The PDK used here is ASAP7 with modified .lib files: the timing, capacitance and power values were changed, while the .lef, .gds and wire RC files are unchanged. All results below are for the modified .lib, and differ from what the original PDK gives.

<file path="src/rtl/uart_tx.sv">
// uart_tx: valid/ready fed UART transmitter.
// Frames LSB-first with optional even parity and 1 or 2 stop bits.
module uart_tx #(
    parameter int CLKS_PER_BIT = 4,
    parameter int DATA_BITS    = 8,
    parameter int PARITY_EN    = 0,
    parameter int STOP_BITS    = 1
) (
    input  logic                 clk,
    input  logic                 reset,
    input  logic [DATA_BITS-1:0] data_in,
    input  logic                 tx_valid,
    output logic                 tx_ready,
    output logic                 tx,
    output logic                 busy
);

    localparam int CW = (CLKS_PER_BIT > 1) ? $clog2(CLKS_PER_BIT) : 1;
    localparam int BW = $clog2(DATA_BITS);

    localparam logic [CW-1:0] CNT_LAST  = CW'(CLKS_PER_BIT - 1);
    localparam logic [BW-1:0] BIT_LAST  = BW'(DATA_BITS - 1);
    localparam logic          STOP_LAST = (STOP_BITS == 2);

    typedef enum logic [2:0] {
        IDLE,
        START,
        DATA,
        PARITY,
        STOP
    } state_t;

    state_t               state_q, state_d;
    logic [CW-1:0]        cnt_q, cnt_d;
    logic [BW-1:0]        bit_q, bit_d;
    logic [DATA_BITS-1:0] shift_q, shift_d;
    logic                 par_q, par_d;
    logic                 stop_q, stop_d;
    logic                 tx_q, tx_d;
    logic                 ready_q, ready_d;
    logic                 busy_q, busy_d;
    logic                 bit_end;

    // Last clock of the current serial bit.
    assign bit_end = (cnt_q == CNT_LAST);

    // Next-state logic; tx is computed one cycle early so it can be a flop.
    always_comb begin
        state_d = state_q;
        cnt_d   = bit_end ? '0 : cnt_q + CW'(1);
        bit_d   = bit_q;
        shift_d = shift_q;
        par_d   = par_q;
        stop_d  = stop_q;
        tx_d    = tx_q;
        ready_d = ready_q;
        busy_d  = busy_q;

        unique case (state_q)
            IDLE: begin
                cnt_d   = '0;
                bit_d   = '0;
                stop_d  = 1'b0;
                tx_d    = 1'b1;
                ready_d = 1'b1;
                busy_d  = 1'b0;
                if (tx_valid && ready_q) begin
                    shift_d = data_in;
                    par_d   = ^data_in;
                    state_d = START;
                    tx_d    = 1'b0;
                    ready_d = 1'b0;
                    busy_d  = 1'b1;
                end
            end

            START: begin
                if (bit_end) begin
                    state_d = DATA;
                    tx_d    = shift_q[0];
                end
            end

            DATA: begin
                if (bit_end) begin
                    shift_d = shift_q >> 1;
                    if (bit_q == BIT_LAST) begin
                        bit_d = '0;
                        if (PARITY_EN != 0) begin
                            state_d = PARITY;
                            tx_d    = par_q;
                        end else begin
                            state_d = STOP;
                            tx_d    = 1'b1;
                        end
                    end else begin
                        bit_d = bit_q + BW'(1);
                        tx_d  = shift_q[1];
                    end
                end
            end

            PARITY: begin
                if (bit_end) begin
                    state_d = STOP;
                    tx_d    = 1'b1;
                end
            end

            STOP: begin
                tx_d = 1'b1;
                if (bit_end) begin
                    if (stop_q == STOP_LAST) begin
                        state_d = IDLE;
                        stop_d  = 1'b0;
                        ready_d = 1'b1;
                        busy_d  = 1'b0;
                    end else begin
                        stop_d = 1'b1;
                    end
                end
            end

            default: begin
                state_d = IDLE;
                cnt_d   = '0;
                bit_d   = '0;
                stop_d  = 1'b0;
                tx_d    = 1'b1;
                ready_d = 1'b1;
                busy_d  = 1'b0;
            end
        endcase
    end

    // State and output registers; reset aborts any frame in flight.
    always_ff @(posedge clk) begin
        if (reset) begin
            state_q <= IDLE;
            cnt_q   <= '0;
            bit_q   <= '0;
            shift_q <= '0;
            par_q   <= 1'b0;
            stop_q  <= 1'b0;
            tx_q    <= 1'b1;
            ready_q <= 1'b1;
            busy_q  <= 1'b0;
        end else begin
            state_q <= state_d;
            cnt_q   <= cnt_d;
            bit_q   <= bit_d;
            shift_q <= shift_d;
            par_q   <= par_d;
            stop_q  <= stop_d;
            tx_q    <= tx_d;
            ready_q <= ready_d;
            busy_q  <= busy_d;
        end
    end

    assign tx       = tx_q;
    assign tx_ready = ready_q;
    assign busy     = busy_q;

endmodule
</file>
<file path="config.mk">
export PLATFORM = asap7
export DESIGN_NAME = uart_tx
export DESIGN_NICKNAME = d
export VERILOG_FILES = /design/src/rtl/uart_tx.sv
export SDC_FILE = /design/constraint.sdc
export NUM_CORES = 1
export LEC_CHECK = 0
export BUFFER_PORTS_ARGS = -buffer_cell BUFx2_ASAP7_75t_R
export CORE_UTILIZATION = 52
export CORNER = TC
export DETAILED_ROUTE_END_ITERATION = 12
export PLACE_DENSITY = 0.76
export SYNTH_ARGS = -nofsm -noshare
export SYNTH_HDL_FRONTEND = slang
export SYNTH_SLANG_ARGS = --single-unit
export TC_NLDM_LIB_FILES = /design/modified/asap7sc7p5t_AO_RVT_TT_nldm_211120.lib /design/modified/asap7sc7p5t_INVBUF_RVT_TT_nldm_220122.lib /design/modified/asap7sc7p5t_OA_RVT_TT_nldm_211120.lib /design/modified/asap7sc7p5t_SIMPLE_RVT_TT_nldm_211120.lib /design/modified/asap7sc7p5t_SEQ_RVT_TT_nldm_220123.lib
</file>
<file path="constraint.sdc">
# times in ps, capacitances in fF
create_clock -name clk -period 200 [get_ports clk]
set_input_delay 10 -clock clk [delete_from_list [all_inputs] [get_ports clk]]
set_output_delay 10 -clock clk [all_outputs]
set_load 1 [all_outputs]
</file>
<file path="asap7_excerpts/config.mk">
# From asap7/config.mk (excerpt)
# The design's config.mk overrides what is set with ?=.
export DONT_USE_CELLS          = *x1p*_ASAP7* *xp*_ASAP7*
export DONT_USE_CELLS          += SDF* ICG*
export PLACE_DENSITY ?= 0.60
export MIN_ROUTING_LAYER       ?= M2
export MIN_CLK_ROUTING_LAYER   ?= M4
export MAX_ROUTING_LAYER       ?= M7
</file>
<file path="asap7_excerpts/tech.lef">
# From asap7/lef/asap7_tech_1x_201209.lef (excerpt)
LAYER M1
  TYPE ROUTING ;
  DIRECTION VERTICAL ;
  PITCH 0.036 ;
  WIDTH 0.018 ;
END M1
LAYER M2
  TYPE ROUTING ;
  DIRECTION HORIZONTAL ;
  WIDTH 0.018 ;
  PITCH 0.045 0.036 ;
END M2
LAYER M3
  TYPE ROUTING ;
  DIRECTION VERTICAL ;
  PITCH 0.036 ;
  WIDTH 0.018 ;
END M3
LAYER M4
  TYPE ROUTING ;
  DIRECTION HORIZONTAL ;
  PITCH 0.048 ;
  WIDTH 0.024 ;
END M4
LAYER M5
  TYPE ROUTING ;
  DIRECTION VERTICAL ;
  PITCH 0.048 ;
  WIDTH 0.024 ;
END M5
LAYER M6
  TYPE ROUTING ;
  DIRECTION HORIZONTAL ;
  PITCH 0.064 ;
  WIDTH 0.032 ;
END M6
LAYER M7
  TYPE ROUTING ;
  DIRECTION VERTICAL ;
  PITCH 0.064 ;
  WIDTH 0.032 ;
  TYPE ROUTING ;
  DIRECTION VERTICAL ;
END M7
# From asap7/lef/asap7sc7p5t_28_R_1x_220121a.lef (excerpt)
SITE asap7sc7p5t
  CLASS CORE ;
  SIZE 0.054 BY 0.270 ;
END asap7sc7p5t
</file>
<file path="asap7_excerpts/setRC.tcl">
# From asap7/setRC.tcl (excerpt)
# kohm/um and fF/um, for estimates until the routed wires are extracted.
set_layer_rc -layer M2 -resistance 4.62311E-02 -capacitance 1.84542E-01
set_layer_rc -layer M3 -resistance 3.63251E-02 -capacitance 1.53955E-01
set_layer_rc -layer M4 -resistance 2.03083E-02 -capacitance 1.89434E-01
set_layer_rc -layer M5 -resistance 1.93005E-02 -capacitance 1.71593E-01
set_layer_rc -layer M6 -resistance 1.18619E-02 -capacitance 1.76146E-01
set_layer_rc -layer M7 -resistance 1.25311E-02 -capacitance 1.47030E-01
set_wire_rc -signal -resistance 3.23151E-02 -capacitance 1.73323E-01
set_wire_rc -clock -resistance 5.13971E-02 -capacitance 1.44549E-01
</file>
<file path="asap7_excerpts/modified/cells.lib">
/* modified .lib: these are not the original PDK's values */
/* Excerpt of the modified library that the flow read. Cells: for some kinds of gate, the type with
   the most total area after synthesis (run 1). Some cells of the worst setup path after layout (run
   1) are included. Some of that path's arcs have their delay table, with only the index points near
   the path's slews and loads. Of an arc's conditions, only those that set its delay on the path are
   kept. Further tables are examples, with their first few index points only. Units and nominal
   conditions, the same in each file, are given once. Other cells, attributes and tables are
   omitted. */
/* /design/modified/asap7sc7p5t_AO_RVT_TT_nldm_211120.lib (modified) */
library (asap7sc7p5t_AO_RVT_TT_nldm_211120) {
  delay_model : table_lookup;
  capacitive_load_unit (1,ff);
  leakage_power_unit : "1pW";
  time_unit : "1ps";
  voltage_unit : "1V";
  nom_voltage : 0.7;
  lu_table_template (delay_template_7x7_x1) {
    variable_1 : input_net_transition;
    variable_2 : total_output_net_capacitance;
  }
  power_lut_template (power_template_7x7_x1) {
    variable_1 : input_transition_time;
    variable_2 : total_output_net_capacitance;
  }
  cell (AOI211x1_ASAP7_75t_R) {
    area : 0.17496;
    leakage_power () {
      value : 179.738;
    }
    pin (Y) {
      direction : output;
      function : "(!A1 * !B * !C) + (!A2 * !B * !C)";
      timing () {
        related_pin : "A1";
        timing_sense : negative_unate;
        timing_type : combinational;
        cell_rise (delay_template_7x7_x1) {
          index_1 ("5, 10, 20");
          index_2 ("0.72, 1.44");
          values ( \
            "10.2295, 13.4607", \
            "11.2328, 14.4727", \
            "12.9017, 16.1808" \
          );
        }
      }
      internal_power () {
        related_pin : "C";
        when : "(!A1 * !A2 * !B)";
        rise_power (power_template_7x7_x1) {
          index_1 ("5, 10");
          index_2 ("0.72, 1.44");
          values ( \
            "0.169549, 0.171774", \
            "0.165402, 0.167549" \
          );
        }
      }
    }
    pin (A1) {
      direction : input;
      capacitance : 1.11704;
    }
    pin (A2) {
      direction : input;
      capacitance : 1.23088;
    }
    pin (B) {
      direction : input;
      capacitance : 1.19771;
    }
    pin (C) {
      direction : input;
      capacitance : 1.3113;
    }
  }
}
/* /design/modified/asap7sc7p5t_INVBUF_RVT_TT_nldm_220122.lib (modified) */
library (asap7sc7p5t_INVBUF_RVT_TT_nldm_211120) {
  lu_table_template (delay_template_7x7_x1) {
    variable_1 : input_net_transition;
    variable_2 : total_output_net_capacitance;
  }
  cell (BUFx3_ASAP7_75t_R) {
    area : 0.08748;
    pin (Y) {
      direction : output;
      function : "A";
      timing () {
        related_pin : "A";
        timing_sense : positive_unate;
        timing_type : combinational;
        cell_rise (delay_template_7x7_x1) {
          index_1 ("10, 20, 40, 80");
          index_2 ("5.76, 11.52");
          values ( \
            "22.2985, 29.7102", \
            "25.3433, 32.6755", \
            "30.3897, 37.8143", \
            "37.1846, 44.6149" \
          );
        }
      }
    }
    pin (A) {
      direction : input;
      capacitance : 0.742916;
    }
  }
  cell (BUFx6f_ASAP7_75t_R) {
    area : 0.1458;
    leakage_power () {
      value : 466.57;
    }
    pin (Y) {
      direction : output;
      function : "A";
    }
    pin (A) {
      direction : input;
      capacitance : 1.41939;
    }
  }
  cell (INVx1_ASAP7_75t_R) {
    area : 0.04374;
    leakage_power () {
      value : 62.9253;
    }
    pin (Y) {
      direction : output;
      function : "!A";
      timing () {
        related_pin : "A";
        timing_sense : negative_unate;
        timing_type : combinational;
        cell_rise (delay_template_7x7_x1) {
          index_1 ("5, 10");
          index_2 ("0.72, 1.44");
          values ( \
            "7.18344, 10.2349", \
            "9.04733, 12.0805" \
          );
        }
      }
    }
    pin (A) {
      direction : input;
      capacitance : 0.756312;
    }
  }
}
/* /design/modified/asap7sc7p5t_OA_RVT_TT_nldm_211120.lib (modified) */
library (asap7sc7p5t_OA_RVT_TT_nldm_211120) {
  lu_table_template (delay_template_7x7_x1) {
    variable_1 : input_net_transition;
    variable_2 : total_output_net_capacitance;
  }
  cell (OA211x2_ASAP7_75t_R) {
    area : 0.11664;
    leakage_power () {
      value : 242.422;
    }
    pin (Y) {
      direction : output;
      function : "(A1 * B * C) + (A2 * B * C)";
      timing () {
        related_pin : "C";
        timing_sense : positive_unate;
        timing_type : combinational;
        when : "(A1 * A2 * B)";
        cell_fall (delay_template_7x7_x1) {
          index_1 ("5, 10");
          index_2 ("2.88, 5.76, 11.52");
          values ( \
            "29.5637, 34.2113, 41.8969", \
            "30.763, 35.3999, 43.088" \
          );
        }
      }
    }
    pin (A1) {
      direction : input;
      capacitance : 0.517378;
    }
    pin (A2) {
      direction : input;
      capacitance : 0.547922;
    }
    pin (B) {
      direction : input;
      capacitance : 0.417441;
    }
    pin (C) {
      direction : input;
      capacitance : 0.428721;
    }
  }
}
/* /design/modified/asap7sc7p5t_SIMPLE_RVT_TT_nldm_211120.lib (modified) */
library (asap7sc7p5t_SIMPLE_RVT_TT_nldm_211120) {
  lu_table_template (delay_template_7x7_x1) {
    variable_1 : input_net_transition;
    variable_2 : total_output_net_capacitance;
  }
  power_lut_template (power_template_7x7_x1) {
    variable_1 : input_transition_time;
    variable_2 : total_output_net_capacitance;
  }
  cell (AND2x2_ASAP7_75t_R) {
    area : 0.08748;
    leakage_power () {
      value : 154.28;
    }
    pin (Y) {
      direction : output;
      function : "(A * B)";
      timing () {
        related_pin : "B";
        timing_sense : positive_unate;
        timing_type : combinational;
        cell_fall (delay_template_7x7_x1) {
          index_1 ("20, 40, 80");
          index_2 ("1.44, 2.88");
          values ( \
            "15.3547, 17.3023", \
            "19.4245, 21.4397", \
            "25.1569, 27.3038" \
          );
        }
      }
    }
    pin (A) {
      direction : input;
      capacitance : 0.618657;
    }
    pin (B) {
      direction : input;
      capacitance : 0.673692;
    }
  }
  cell (NAND2x1_ASAP7_75t_R) {
    area : 0.08748;
    leakage_power () {
      value : 90.3231;
    }
    pin (Y) {
      direction : output;
      function : "(!A) + (!B)";
      internal_power () {
        related_pin : "B";
        rise_power (power_template_7x7_x1) {
          index_1 ("5, 10, 20");
          index_2 ("0.72, 1.44, 2.88");
          values ( \
            "0.224918, 0.233865, 0.241112", \
            "0.21607, 0.22308, 0.231188", \
            "0.207316, 0.21265, 0.220729" \
          );
        }
      }
    }
    pin (A) {
      direction : input;
      capacitance : 0.950576;
    }
    pin (B) {
      direction : input;
      capacitance : 0.950718;
    }
  }
  cell (NAND2x2_ASAP7_75t_R) {
    area : 0.1458;
    pin (Y) {
      direction : output;
      function : "(!A) + (!B)";
      timing () {
        related_pin : "B";
        timing_sense : negative_unate;
        timing_type : combinational;
        cell_fall (delay_template_7x7_x1) {
          index_1 ("10, 20, 40");
          index_2 ("1.44, 2.88");
          values ( \
            "7.20373, 9.1082", \
            "9.01903, 11.5489", \
            "11.3464, 14.8477" \
          );
        }
      }
    }
    pin (A) {
      direction : input;
      capacitance : 1.84517;
    }
    pin (B) {
      direction : input;
      capacitance : 1.95794;
    }
  }
  cell (NOR2x1_ASAP7_75t_R) {
    area : 0.08748;
    leakage_power () {
      value : 100.117;
    }
    pin (Y) {
      direction : output;
      function : "(!A * !B)";
      timing () {
        related_pin : "A";
        timing_sense : negative_unate;
        timing_type : combinational;
        cell_rise (delay_template_7x7_x1) {
          index_1 ("5, 10, 20");
          index_2 ("0.72, 1.44, 2.88");
          values ( \
            "10.5406, 13.727, 20.0043", \
            "12.2483, 15.4599, 21.7698", \
            "14.9596, 18.5332, 24.877" \
          );
        }
      }
    }
    pin (A) {
      direction : input;
      capacitance : 1.26171;
    }
    pin (B) {
      direction : input;
      capacitance : 1.28165;
    }
  }
  cell (OR3x1_ASAP7_75t_R) {
    area : 0.08748;
    leakage_power () {
      value : 108.665;
    }
    pin (Y) {
      direction : output;
      function : "(A) + (B) + (C)";
    }
    pin (A) {
      direction : input;
      capacitance : 0.792622;
    }
    pin (B) {
      direction : input;
      capacitance : 0.741103;
    }
    pin (C) {
      direction : input;
      capacitance : 0.741486;
    }
  }
  cell (OR4x1_ASAP7_75t_R) {
    area : 0.10206;
    pin (Y) {
      direction : output;
      function : "(A) + (B) + (C) + (D)";
      timing () {
        related_pin : "A";
        timing_sense : positive_unate;
        timing_type : combinational;
        cell_fall (delay_template_7x7_x1) {
          index_1 ("5, 10");
          index_2 ("0.72, 1.44");
          values ( \
            "28.5827, 32.2577", \
            "29.29, 32.9527" \
          );
        }
      }
    }
    pin (A) {
      direction : input;
      capacitance : 0.798875;
    }
    pin (B) {
      direction : input;
      capacitance : 0.739486;
    }
    pin (C) {
      direction : input;
      capacitance : 0.734021;
    }
    pin (D) {
      direction : input;
      capacitance : 0.760091;
    }
  }
  cell (XOR2x2_ASAP7_75t_R) {
    area : 0.16038;
    leakage_power () {
      value : 397.23;
    }
    pin (Y) {
      direction : output;
      function : "(A * !B) + (!A * B)";
      timing () {
        related_pin : "A";
        timing_sense : positive_unate;
        timing_type : combinational;
        when : "!B";
        cell_rise (delay_template_7x7_x1) {
          index_1 ("5, 10");
          index_2 ("1.44, 2.88, 5.76");
          values ( \
            "24.8611, 29.0774, 36.3035", \
            "26.163, 30.3765, 37.6025" \
          );
        }
      }
    }
    pin (A) {
      direction : input;
      capacitance : 0.884004;
    }
    pin (B) {
      direction : input;
      capacitance : 0.93315;
    }
  }
}
/* /design/modified/asap7sc7p5t_SEQ_RVT_TT_nldm_220123.lib (modified) */
library (asap7sc7p5t_SEQ_RVT_TT_nldm_220123) {
  lu_table_template (delay_template_7x7) {
    variable_1 : input_net_transition;
    variable_2 : total_output_net_capacitance;
  }
  power_lut_template (passive_power_template_7x1) {
    variable_1 : input_transition_time;
  }
  cell (DFFHQNx1_ASAP7_75t_R) {
    area : 0.2916;
    leakage_power () {
      value : 222.845;
    }
    pin (QN) {
      direction : output;
      function : "IQN";
      timing () {
        related_pin : "CLK";
        timing_sense : non_unate;
        timing_type : rising_edge;
        cell_rise (delay_template_7x7) {
          index_1 ("10, 20, 40");
          index_2 ("0.72, 1.44");
          values ( \
            "56.8752, 62.5829", \
            "60.6874, 66.3968", \
            "67.0064, 72.7183" \
          );
        }
      }
    }
    pin (CLK) {
      direction : input;
      capacitance : 0.465241;
      internal_power () {
        when : "(!D * !QN)";
        fall_power (passive_power_template_7x1) {
          index_1 ("5, 10");
          values ( \
            "0.413163, 0.410692" \
          );
        }
      }
    }
    pin (D) {
      direction : input;
      capacitance : 0.547646;
    }
    ff (IQN,IQNN) {
      clocked_on : "CLK";
      next_state : "!D";
    }
  }
}
</file>
(results with the modified .lib)
# == Use of the excerpt's cells after synthesis (run 1) ==
# synth_cells_by_type
cell_type,n,total_area_um2
DFFHQNx1,20,5.832
AOI211x1,7,1.225
NAND2x1,14,1.225
OA211x2,8,0.933
AND2x2,8,0.700
NOR2x1,7,0.612
INVx1,12,0.525
OR3x1,6,0.525
BUFx6f,3,0.437
NAND2x2,2,0.292
OR4x1,2,0.204
XOR2x2,1,0.160
BUFx3,1,0.087
types not in the excerpt (15),43,4.272
all cells,134,17.029

# == Cell delays on the worst setup path of the routed design (run 1) ==
# With extracted wires. A load is pins plus wire; the timer also models wire resistance, so a delay can differ from the table's value at that load.
# layout_path_start
path_kind,register to register
launch_clk_at_ps,44.4
# layout_arcs
cell_type,pins,edge_in_out,input_wire_delay_ps,in_slew_ps,output_load_fF,arc_delay_ps
DFFHQNx1,CLK -> QN,rise -> rise,0.0,31.2,0.87,65.4
BUFx3,A -> Y,rise -> rise,0.1,22.2,6.92,26.7
NAND2x2,B -> Y,rise -> fall,1.3,24.6,2.35,11.3
OR3x1,B -> Y,fall -> fall,0.1,12.9,0.47,25.2
OA211x2,C -> Y,fall -> fall,0.0,9.5,7.41,37.0
AND2x2,B -> Y,fall -> fall,0.9,26.9,1.81,17.2
OR4x1,A -> Y,fall -> fall,0.1,7.3,0.73,28.9
# layout_path_end
t_arrival_ps,258.7
t_required_ps,246.2
slack_ps,-12.5

(results with the modified .lib)
==> flow_summary.toml, run 1 <==
[run_status]
run_status = "complete, but fails checks"
violations = "negative setup slack"

[cts]
clockRootBuffer = "BUFx2"
cts_tree = "built"
clk_latency_ps = 45
htreeDepth = 1
path_clk_slew_ps = 31
cts_sinks = 20
cts_buffer_depth = 2
cts_buffers = 3

[worst_setup_path]
r2r_start = "state_q[1]$_SDFFE_PP0P_"
rr_worst_depth = 6
endpoint_kind = "flop"
cp-startpoint = "state_q[1]$_SDFFE_PP0P_"
cp_slowest_stage_delay_ps = 65
crit_path_end = "busy$_SDFFE_PP0P_"
cp_max_fo = 7
cp_cell_sequence = "BUFx3 > NAND2x2 > OR3x1 > OA211x2 > AND2x2 > OR4x1"
critPathLaunchType = "flop"
critPathBufInv = 1
slowest_stage = "DFFHQNx1"
reg2reg_to = "busy$_SDFFE_PP0P_"
worstPathArrival_ps = 259
worst-path-stages = 6
crit_type = "reg -> reg"
crit_family = "simple AND/OR/NAND/NOR gates"
required_ps = 246
r2r_slack_ps = -13

[timing]
fin_skew_ps = 3.23
layout_min_cycle_time_ps = 213
rsz0062_at_grt = "yes"
final-setup-viol-count = 16
relSlewSlack = 0.714
hold_viol = 0
fin_crit_sh = 1.06
fmax_ghz = 4.71
maxSlewViolCount = 0
tightest_slew_ps = 91.7
setup_ws_ps = -12.5

[global_routing]
grt_usage = 0.0724
gr-total-overflow = 0
grt_max_degree = 12
grt_pass1_vias = 1374
grt_pass1_wl_um = 555

[pwr]
swShare = 0.434
pwr_density_cell_nw_per_um2 = 28300
pwr-share-clk = 0.084
seqPwrFrac = 0.260
p_int_w = 0.000361
ir_worst_vdd_v = 0.0179
pwr-share-comb = 0.656
total_power_w = 0.000638
p_leak_nw = 26.0
switchingPower_w = 0.000277

[synth]
synth_area_um2 = 17.0
synth_area_leaders = "DFFHQNx1 (34%), AOI211x1 (7.2%), NAND2x1 (7.2%)"
synth_cell_types = 28
synth_top_area_frac = 0.342
synth_nets = 145
netlist_instances = 134
ys_seq_area_frac = 0.342
yosysTopAreaCell = "DFFHQNx1"
ys_ff_latch = 20
yosys_warnings = 1
syn_area_per_cell_um2 = 0.127

[route]
drtIter0Drc = 53
wl_um = 333
m4_length_um = 23
wl_m3_um = 166
vias_per_cell = 6.24
postRouteAntennaNets = 0
drc = 0
wire_per_inst_um = 1.50
wirelength_m2_um = 128
drtPass1Iterations = 2
num_vias = 1385

[final_layout]
fillers = 158
final_cells = 222
antennaDiodeCount = 0
areaGrowthSynthToFinish_pct = 32.2
fin_area_um2 = 22.5
fin_nets = 195
drive_gt1_frac = 0.495
fin_util = 0.735

[min_path]
hp-class = "in -> reg"

[floorplanning]
ios = 14
die_h_um = 7.72
fp-row-count = 20
die_w_um = 7.72
coreArea_um2 = 30.6
dieArea_um2 = 59.6
start_util = 0.556

[place]
dp_slack_ps = -13.3
port_buffers = 13
place_inst = 204
place_congestion = 0.470
post_dp_cell_area_um2 = 20.9
place_hpwl_um = 232

[job]
max_cap_violations = 0
[worst reg2reg max path, stage delays in order (launching register included)]
cell and delay [ps]:
DFFHQNx1 65, BUFx3 27, NAND2x2 13, OR3x1 25, OA211x2 37, AND2x2 18
OR4x1 29
[what timing repair did]
action	CTS	global route
pin swaps	11	10
setup buffers	3	1
endpoints found under the setup margin	19	20
hold buffers	10	0
gates cloned	2	0
gates resized for setup	3	5
hold endpoints to repair	14	0
[layout make-up]
| type | count | area, um2 | share of cell area |
|---|---|---|---|
| multi-input combinational | 92 | 9.99 | 0.444 |
| tap | 40 | 1.17 | 0.0518 |
| clock buffer | 3 | 0.219 | 0.00972 |
| sequential | 20 | 5.83 | 0.259 |
| inverter | 14 | 0.671 | 0.0298 |
| timing repair buffer | 53 | 4.64 | 0.206 |
[how the worst min path moves through the flow]
stage / start / to / cells after the start / slack (ps)
after detailed placement: data_in[7] / shift_q[7]$_SDFFE_PP0P_ / 3 / 38
after CTS: data_in[5] / shift_q[5]$_SDFFE_PP0P_ / 5 / 6
after floorplan: data_in[7] / shift_q[7]$_SDFFE_PP0P_ / 2 / 21
after global routing: data_in[1] / shift_q[1]$_SDFFE_PP0P_ / 5 / 6
after global placement: data_in[7] / shift_q[7]$_SDFFE_PP0P_ / 3 / 37
final: data_in[1] / shift_q[1]$_SDFFE_PP0P_ / 5 / 7
[cell families after synthesis]
kind of cell | Yosys count | share of synthesized area
and+or+nand+nor | 55 | 0.299
AOI/OAI and AO/OA | 35 | 0.259
buffers and inverters | 23 | 0.0908
DFF | 20 | 0.342
xor gates and xnor gates | 1 | 0.00942
[placed cells by master (no fill, tap or decap), types with 2 or more instances in the layout]
cell,n
INVx1,12
NAND2x1,13
AOI211x1,7
OR4x1,2
BUFx6f,6
OAI21x1,3
OA211x2,8
NAND2x2,3
AND4x1,3
AND2x4,3
NOR2x1,7
AO32x1,2
AND3x1,7
OA21x2,4
AO33x2,2
OR2x2,3
BUFx2,27
AND2x2,6
BUFx3,23
AND5x1,2
OR3x1,6
DFFHQNx1,20
AO21x1,6
[metrics by stage]
step / setup TNS (ps) / hold slack [ps]
2_1_floorplan: -220 / 21.0
3_3_place_gp: -128 / 37.4
3_5_place_dp: -152 / 37.7
4_1_cts: -132 / 5.87
5_1_grt: -282 / 6.01
6_report: -148 / 7.27
[power by group through the flow]
stage	clock network, W	logic, W	registers (W)
floorplan	0	0.000298	0.000169
global placement	0	0.000378	0.000169
detailed placement	0	0.000381	0.000170
CTS	0.0000541	0.000411	0.000166
global route	0.0000570	0.000435	0.000169
finish	0.0000539	0.000418	0.000166
[routing by layer]
layer | vias up | share of wire | GRT usage
M1 | 569 | - | -
M3 | 64 | 0.50 | 0.145
M2 | 737 | 0.38 | 0.158
M5 | 0 | 0.045 | 0.0343
M4 | 15 | 0.069 | 0.0175
M7 | - | 0 | 0
M6 | 0 | 0 | 0
[flip-flops by register name (all words and copies together) (netlist names)]
name      flops
bit_q         3
shift_q       8
tx            1
state_q       3
stop_q        1
busy          1
tx_ready      1
cnt_q         2
[cell usage after synthesis (all sizes together)]
cell and count:
AO33 2, DFFHQN 20, XOR2 1, AO21 7, AO211 1, INV 14
BUF 9, OR2 3, AOI211 7, OA21 4, OR3 6, NOR2 7
AND5 2, OAI21 3, OR5 1, AND3 7, NAND2 16, OR4 2
OA211 8, AND2 8, AOI21 1, AO32 2, AND4 3
Power figures use the tool's default switching activity.
==> run 2, diff against run 1 <==
Settings changed: SKIP_CTS_REPAIR_TIMING set to 1.
(results with the modified .lib)
==> run 2 against run 1 <==
The flow still finishes with violations (negative setup slack). Register-to-register slack hardly changed. Die area unchanged. Worst hold slack worse by 0.78 ps.
==> flow_summary.toml, run 2 (synthesis gave the netlist of run 1 again) <==
[timing]
fmax_ghz = 4.69
maxSlewViolCount = 0
final-setup-viol-count = 16
hold_viol = 0
relSlewSlack = 0.709
tightest_slew_ps = 93.1
setup_ws_ps = -13.2
rsz0062_at_grt = "yes"
layout_min_cycle_time_ps = 213
tns_ps = -154
fin_skew_ps = 3.28
fin_crit_sh = 1.07

[route]
num_vias = 1407
drc = 0
wl_m3_um = 166
wirelength_m2_um = 122
drtPass1Iterations = 4
drtIter0Drc = 49
m4_length_um = 25
wl_um = 328
vias_per_cell = 6.37
wire_per_inst_um = 1.48
postRouteAntennaNets = 0

[floorplanning]
fp-row-count = 20
dieArea_um2 = 59.6
start_util = 0.556
die_h_um = 7.72
die_w_um = 7.72
coreArea_um2 = 30.6
ios = 14

[pwr]
p_int_w = 0.000358
pwr-share-comb = 0.652
seqPwrFrac = 0.262
p_leak_nw = 25.7
pwr_density_cell_nw_per_um2 = 28300
ir_worst_vdd_v = 0.0173
pwr-share-clk = 0.086
switchingPower_w = 0.000277
swShare = 0.436

[cts]
cts_buffer_depth = 2
cts_tree = "built"
clk_latency_ps = 45
htreeDepth = 1
clockRootBuffer = "BUFx2"
cts_sinks = 20
path_clk_slew_ps = 32
cts_buffers = 3

[worst_setup_path]
cp_max_fo = 7
rr_worst_depth = 6
crit_family = "simple AND/OR/NAND/NOR gates"
critPathBufInv = 1
cp_slowest_stage_delay_ps = 65
slowest_stage = "DFFHQNx1"
required_ps = 246
endpoint_kind = "flop"
r2r_start = "state_q[1]$_SDFFE_PP0P_"
cp_cell_sequence = "BUFx3 > NAND2x2 > OR3x1 > OA211x2 > AND2x2 > OR4x1"
r2r_slack_ps = -13
crit_type = "reg -> reg"
reg2reg_to = "busy$_SDFFE_PP0P_"
critPathLaunchType = "flop"
worstPathArrival_ps = 260

[place]
place_congestion = 0.470
place_hpwl_um = 232
port_buffers = 13
post_dp_cell_area_um2 = 20.9

[final_layout]
antennaDiodeCount = 0
fin_nets = 194
regMostFlops = "shift_q"
mostFrequentLayoutCells = "BUFx2 (27), BUFx3 (22), DFFHQNx1 (20)"
top_regs = "shift_q (8), bit_q (3), state_q (3)"
fin_area_um2 = 22.4
largest_reg_flops = 8
areaGrowthSynthToFinish_pct = 31.6
drive_gt1_frac = 0.486
final_common_cell = "BUFx2"

[global_routing]
grt_pass1_wl_um = 515
grt_usage = 0.0674
gr-total-overflow = 0
grt_max_degree = 15
grt_pass1_vias = 1277

[run_status]
violations = "negative setup slack"
run_status = "complete, but fails checks"

[min_path]
hold_depth = 5
min_to = "shift_q[1]$_SDFFE_PP0P_"
hp-class = "in -> reg"
hold_path_startpoint = "data_in[1]"

[job]
max_cap_violations = 0
==> run 2: through the flow <==
| step | total power (W) | hold slack [ps] | util | setup WS (ps) | instances |
|---|---|---|---|---|---|
| after global placement | 0.000547 | 37.4 | 0.682 | -11.3 | 204 |
| after detailed placement | 0.000551 | 37.7 | 0.682 | -13.3 | 204 |
| after global routing | 0.000656 | 6.02 | 0.732 | -19.0 | 221 |
| final | 0.000635 | 6.49 | 0.732 | -13.2 | 221 |
| after floorplan | 0.000467 | 21.0 | - | -18.4 | 134 |
| after CTS | 0.000603 | -18.4 | 0.689 | -13.8 | 207 |
==> run 2: worst register-to-register path: stages, from the launching register on <==
cell and delay, ps:
DFFHQNx1 65, BUFx3 27, NAND2x2 12, OR3x1 26
OA211x2 38, AND2x2 18, OR4x1 29
==> run 2: final cells by class <==
class / count / area (um2)
fill: 156 / 8.21
multi-input combinational: 92 / 9.97
tap: 40 / 1.17
sequential: 20 / 5.83
inverter: 14 / 0.671
timing repair buffer: 52 / 4.55
clock buffer: 3 / 0.219
==> run 2: how the worst max path moves through the flow <==
stage | startpoint | end | depth (start not counted)
2_1_floorplan | state_q[1]$_SDFFE_PP0P_ | busy$_SDFFE_PP0P_ | 7
3_3_place_gp | state_q[1]$_SDFFE_PP0P_ | shift_q[2]$_SDFFE_PP0P_ | 7
3_5_place_dp | state_q[1]$_SDFFE_PP0P_ | shift_q[2]$_SDFFE_PP0P_ | 7
4_1_cts | state_q[1]$_SDFFE_PP0P_ | shift_q[2]$_SDFFE_PP0P_ | 7
5_1_grt | state_q[1]$_SDFFE_PP0P_ | shift_q[3]$_SDFFE_PP0P_ | 7
6_report | state_q[1]$_SDFFE_PP0P_ | busy$_SDFFE_PP0P_ | 6
==> run 2: power by group through the flow <==
stage	Combinational, W	Clock [W]	Sequential [W]
floorplan	0.000298	0	0.000169
global placement	0.000378	0	0.000169
detailed placement	0.000381	0	0.000170
CTS	0.000383	0.0000541	0.000166
global route	0.000431	0.0000570	0.000169
finish	0.000414	0.0000544	0.000166
==> run 2: routing by layer <==
| metal | up-vias | global-route usage | share of wire |
|---|---|---|---|
| M5 | 0 | 0.0372 | 0.043 |
| M4 | 16 | 0.0154 | 0.076 |
| M3 | 75 | 0.129 | 0.51 |
| M1 | 567 | - | - |
| M2 | 749 | 0.150 | 0.37 |
| M7 | - | 0 | 0 |
| M6 | 0 | 0 | 0 |
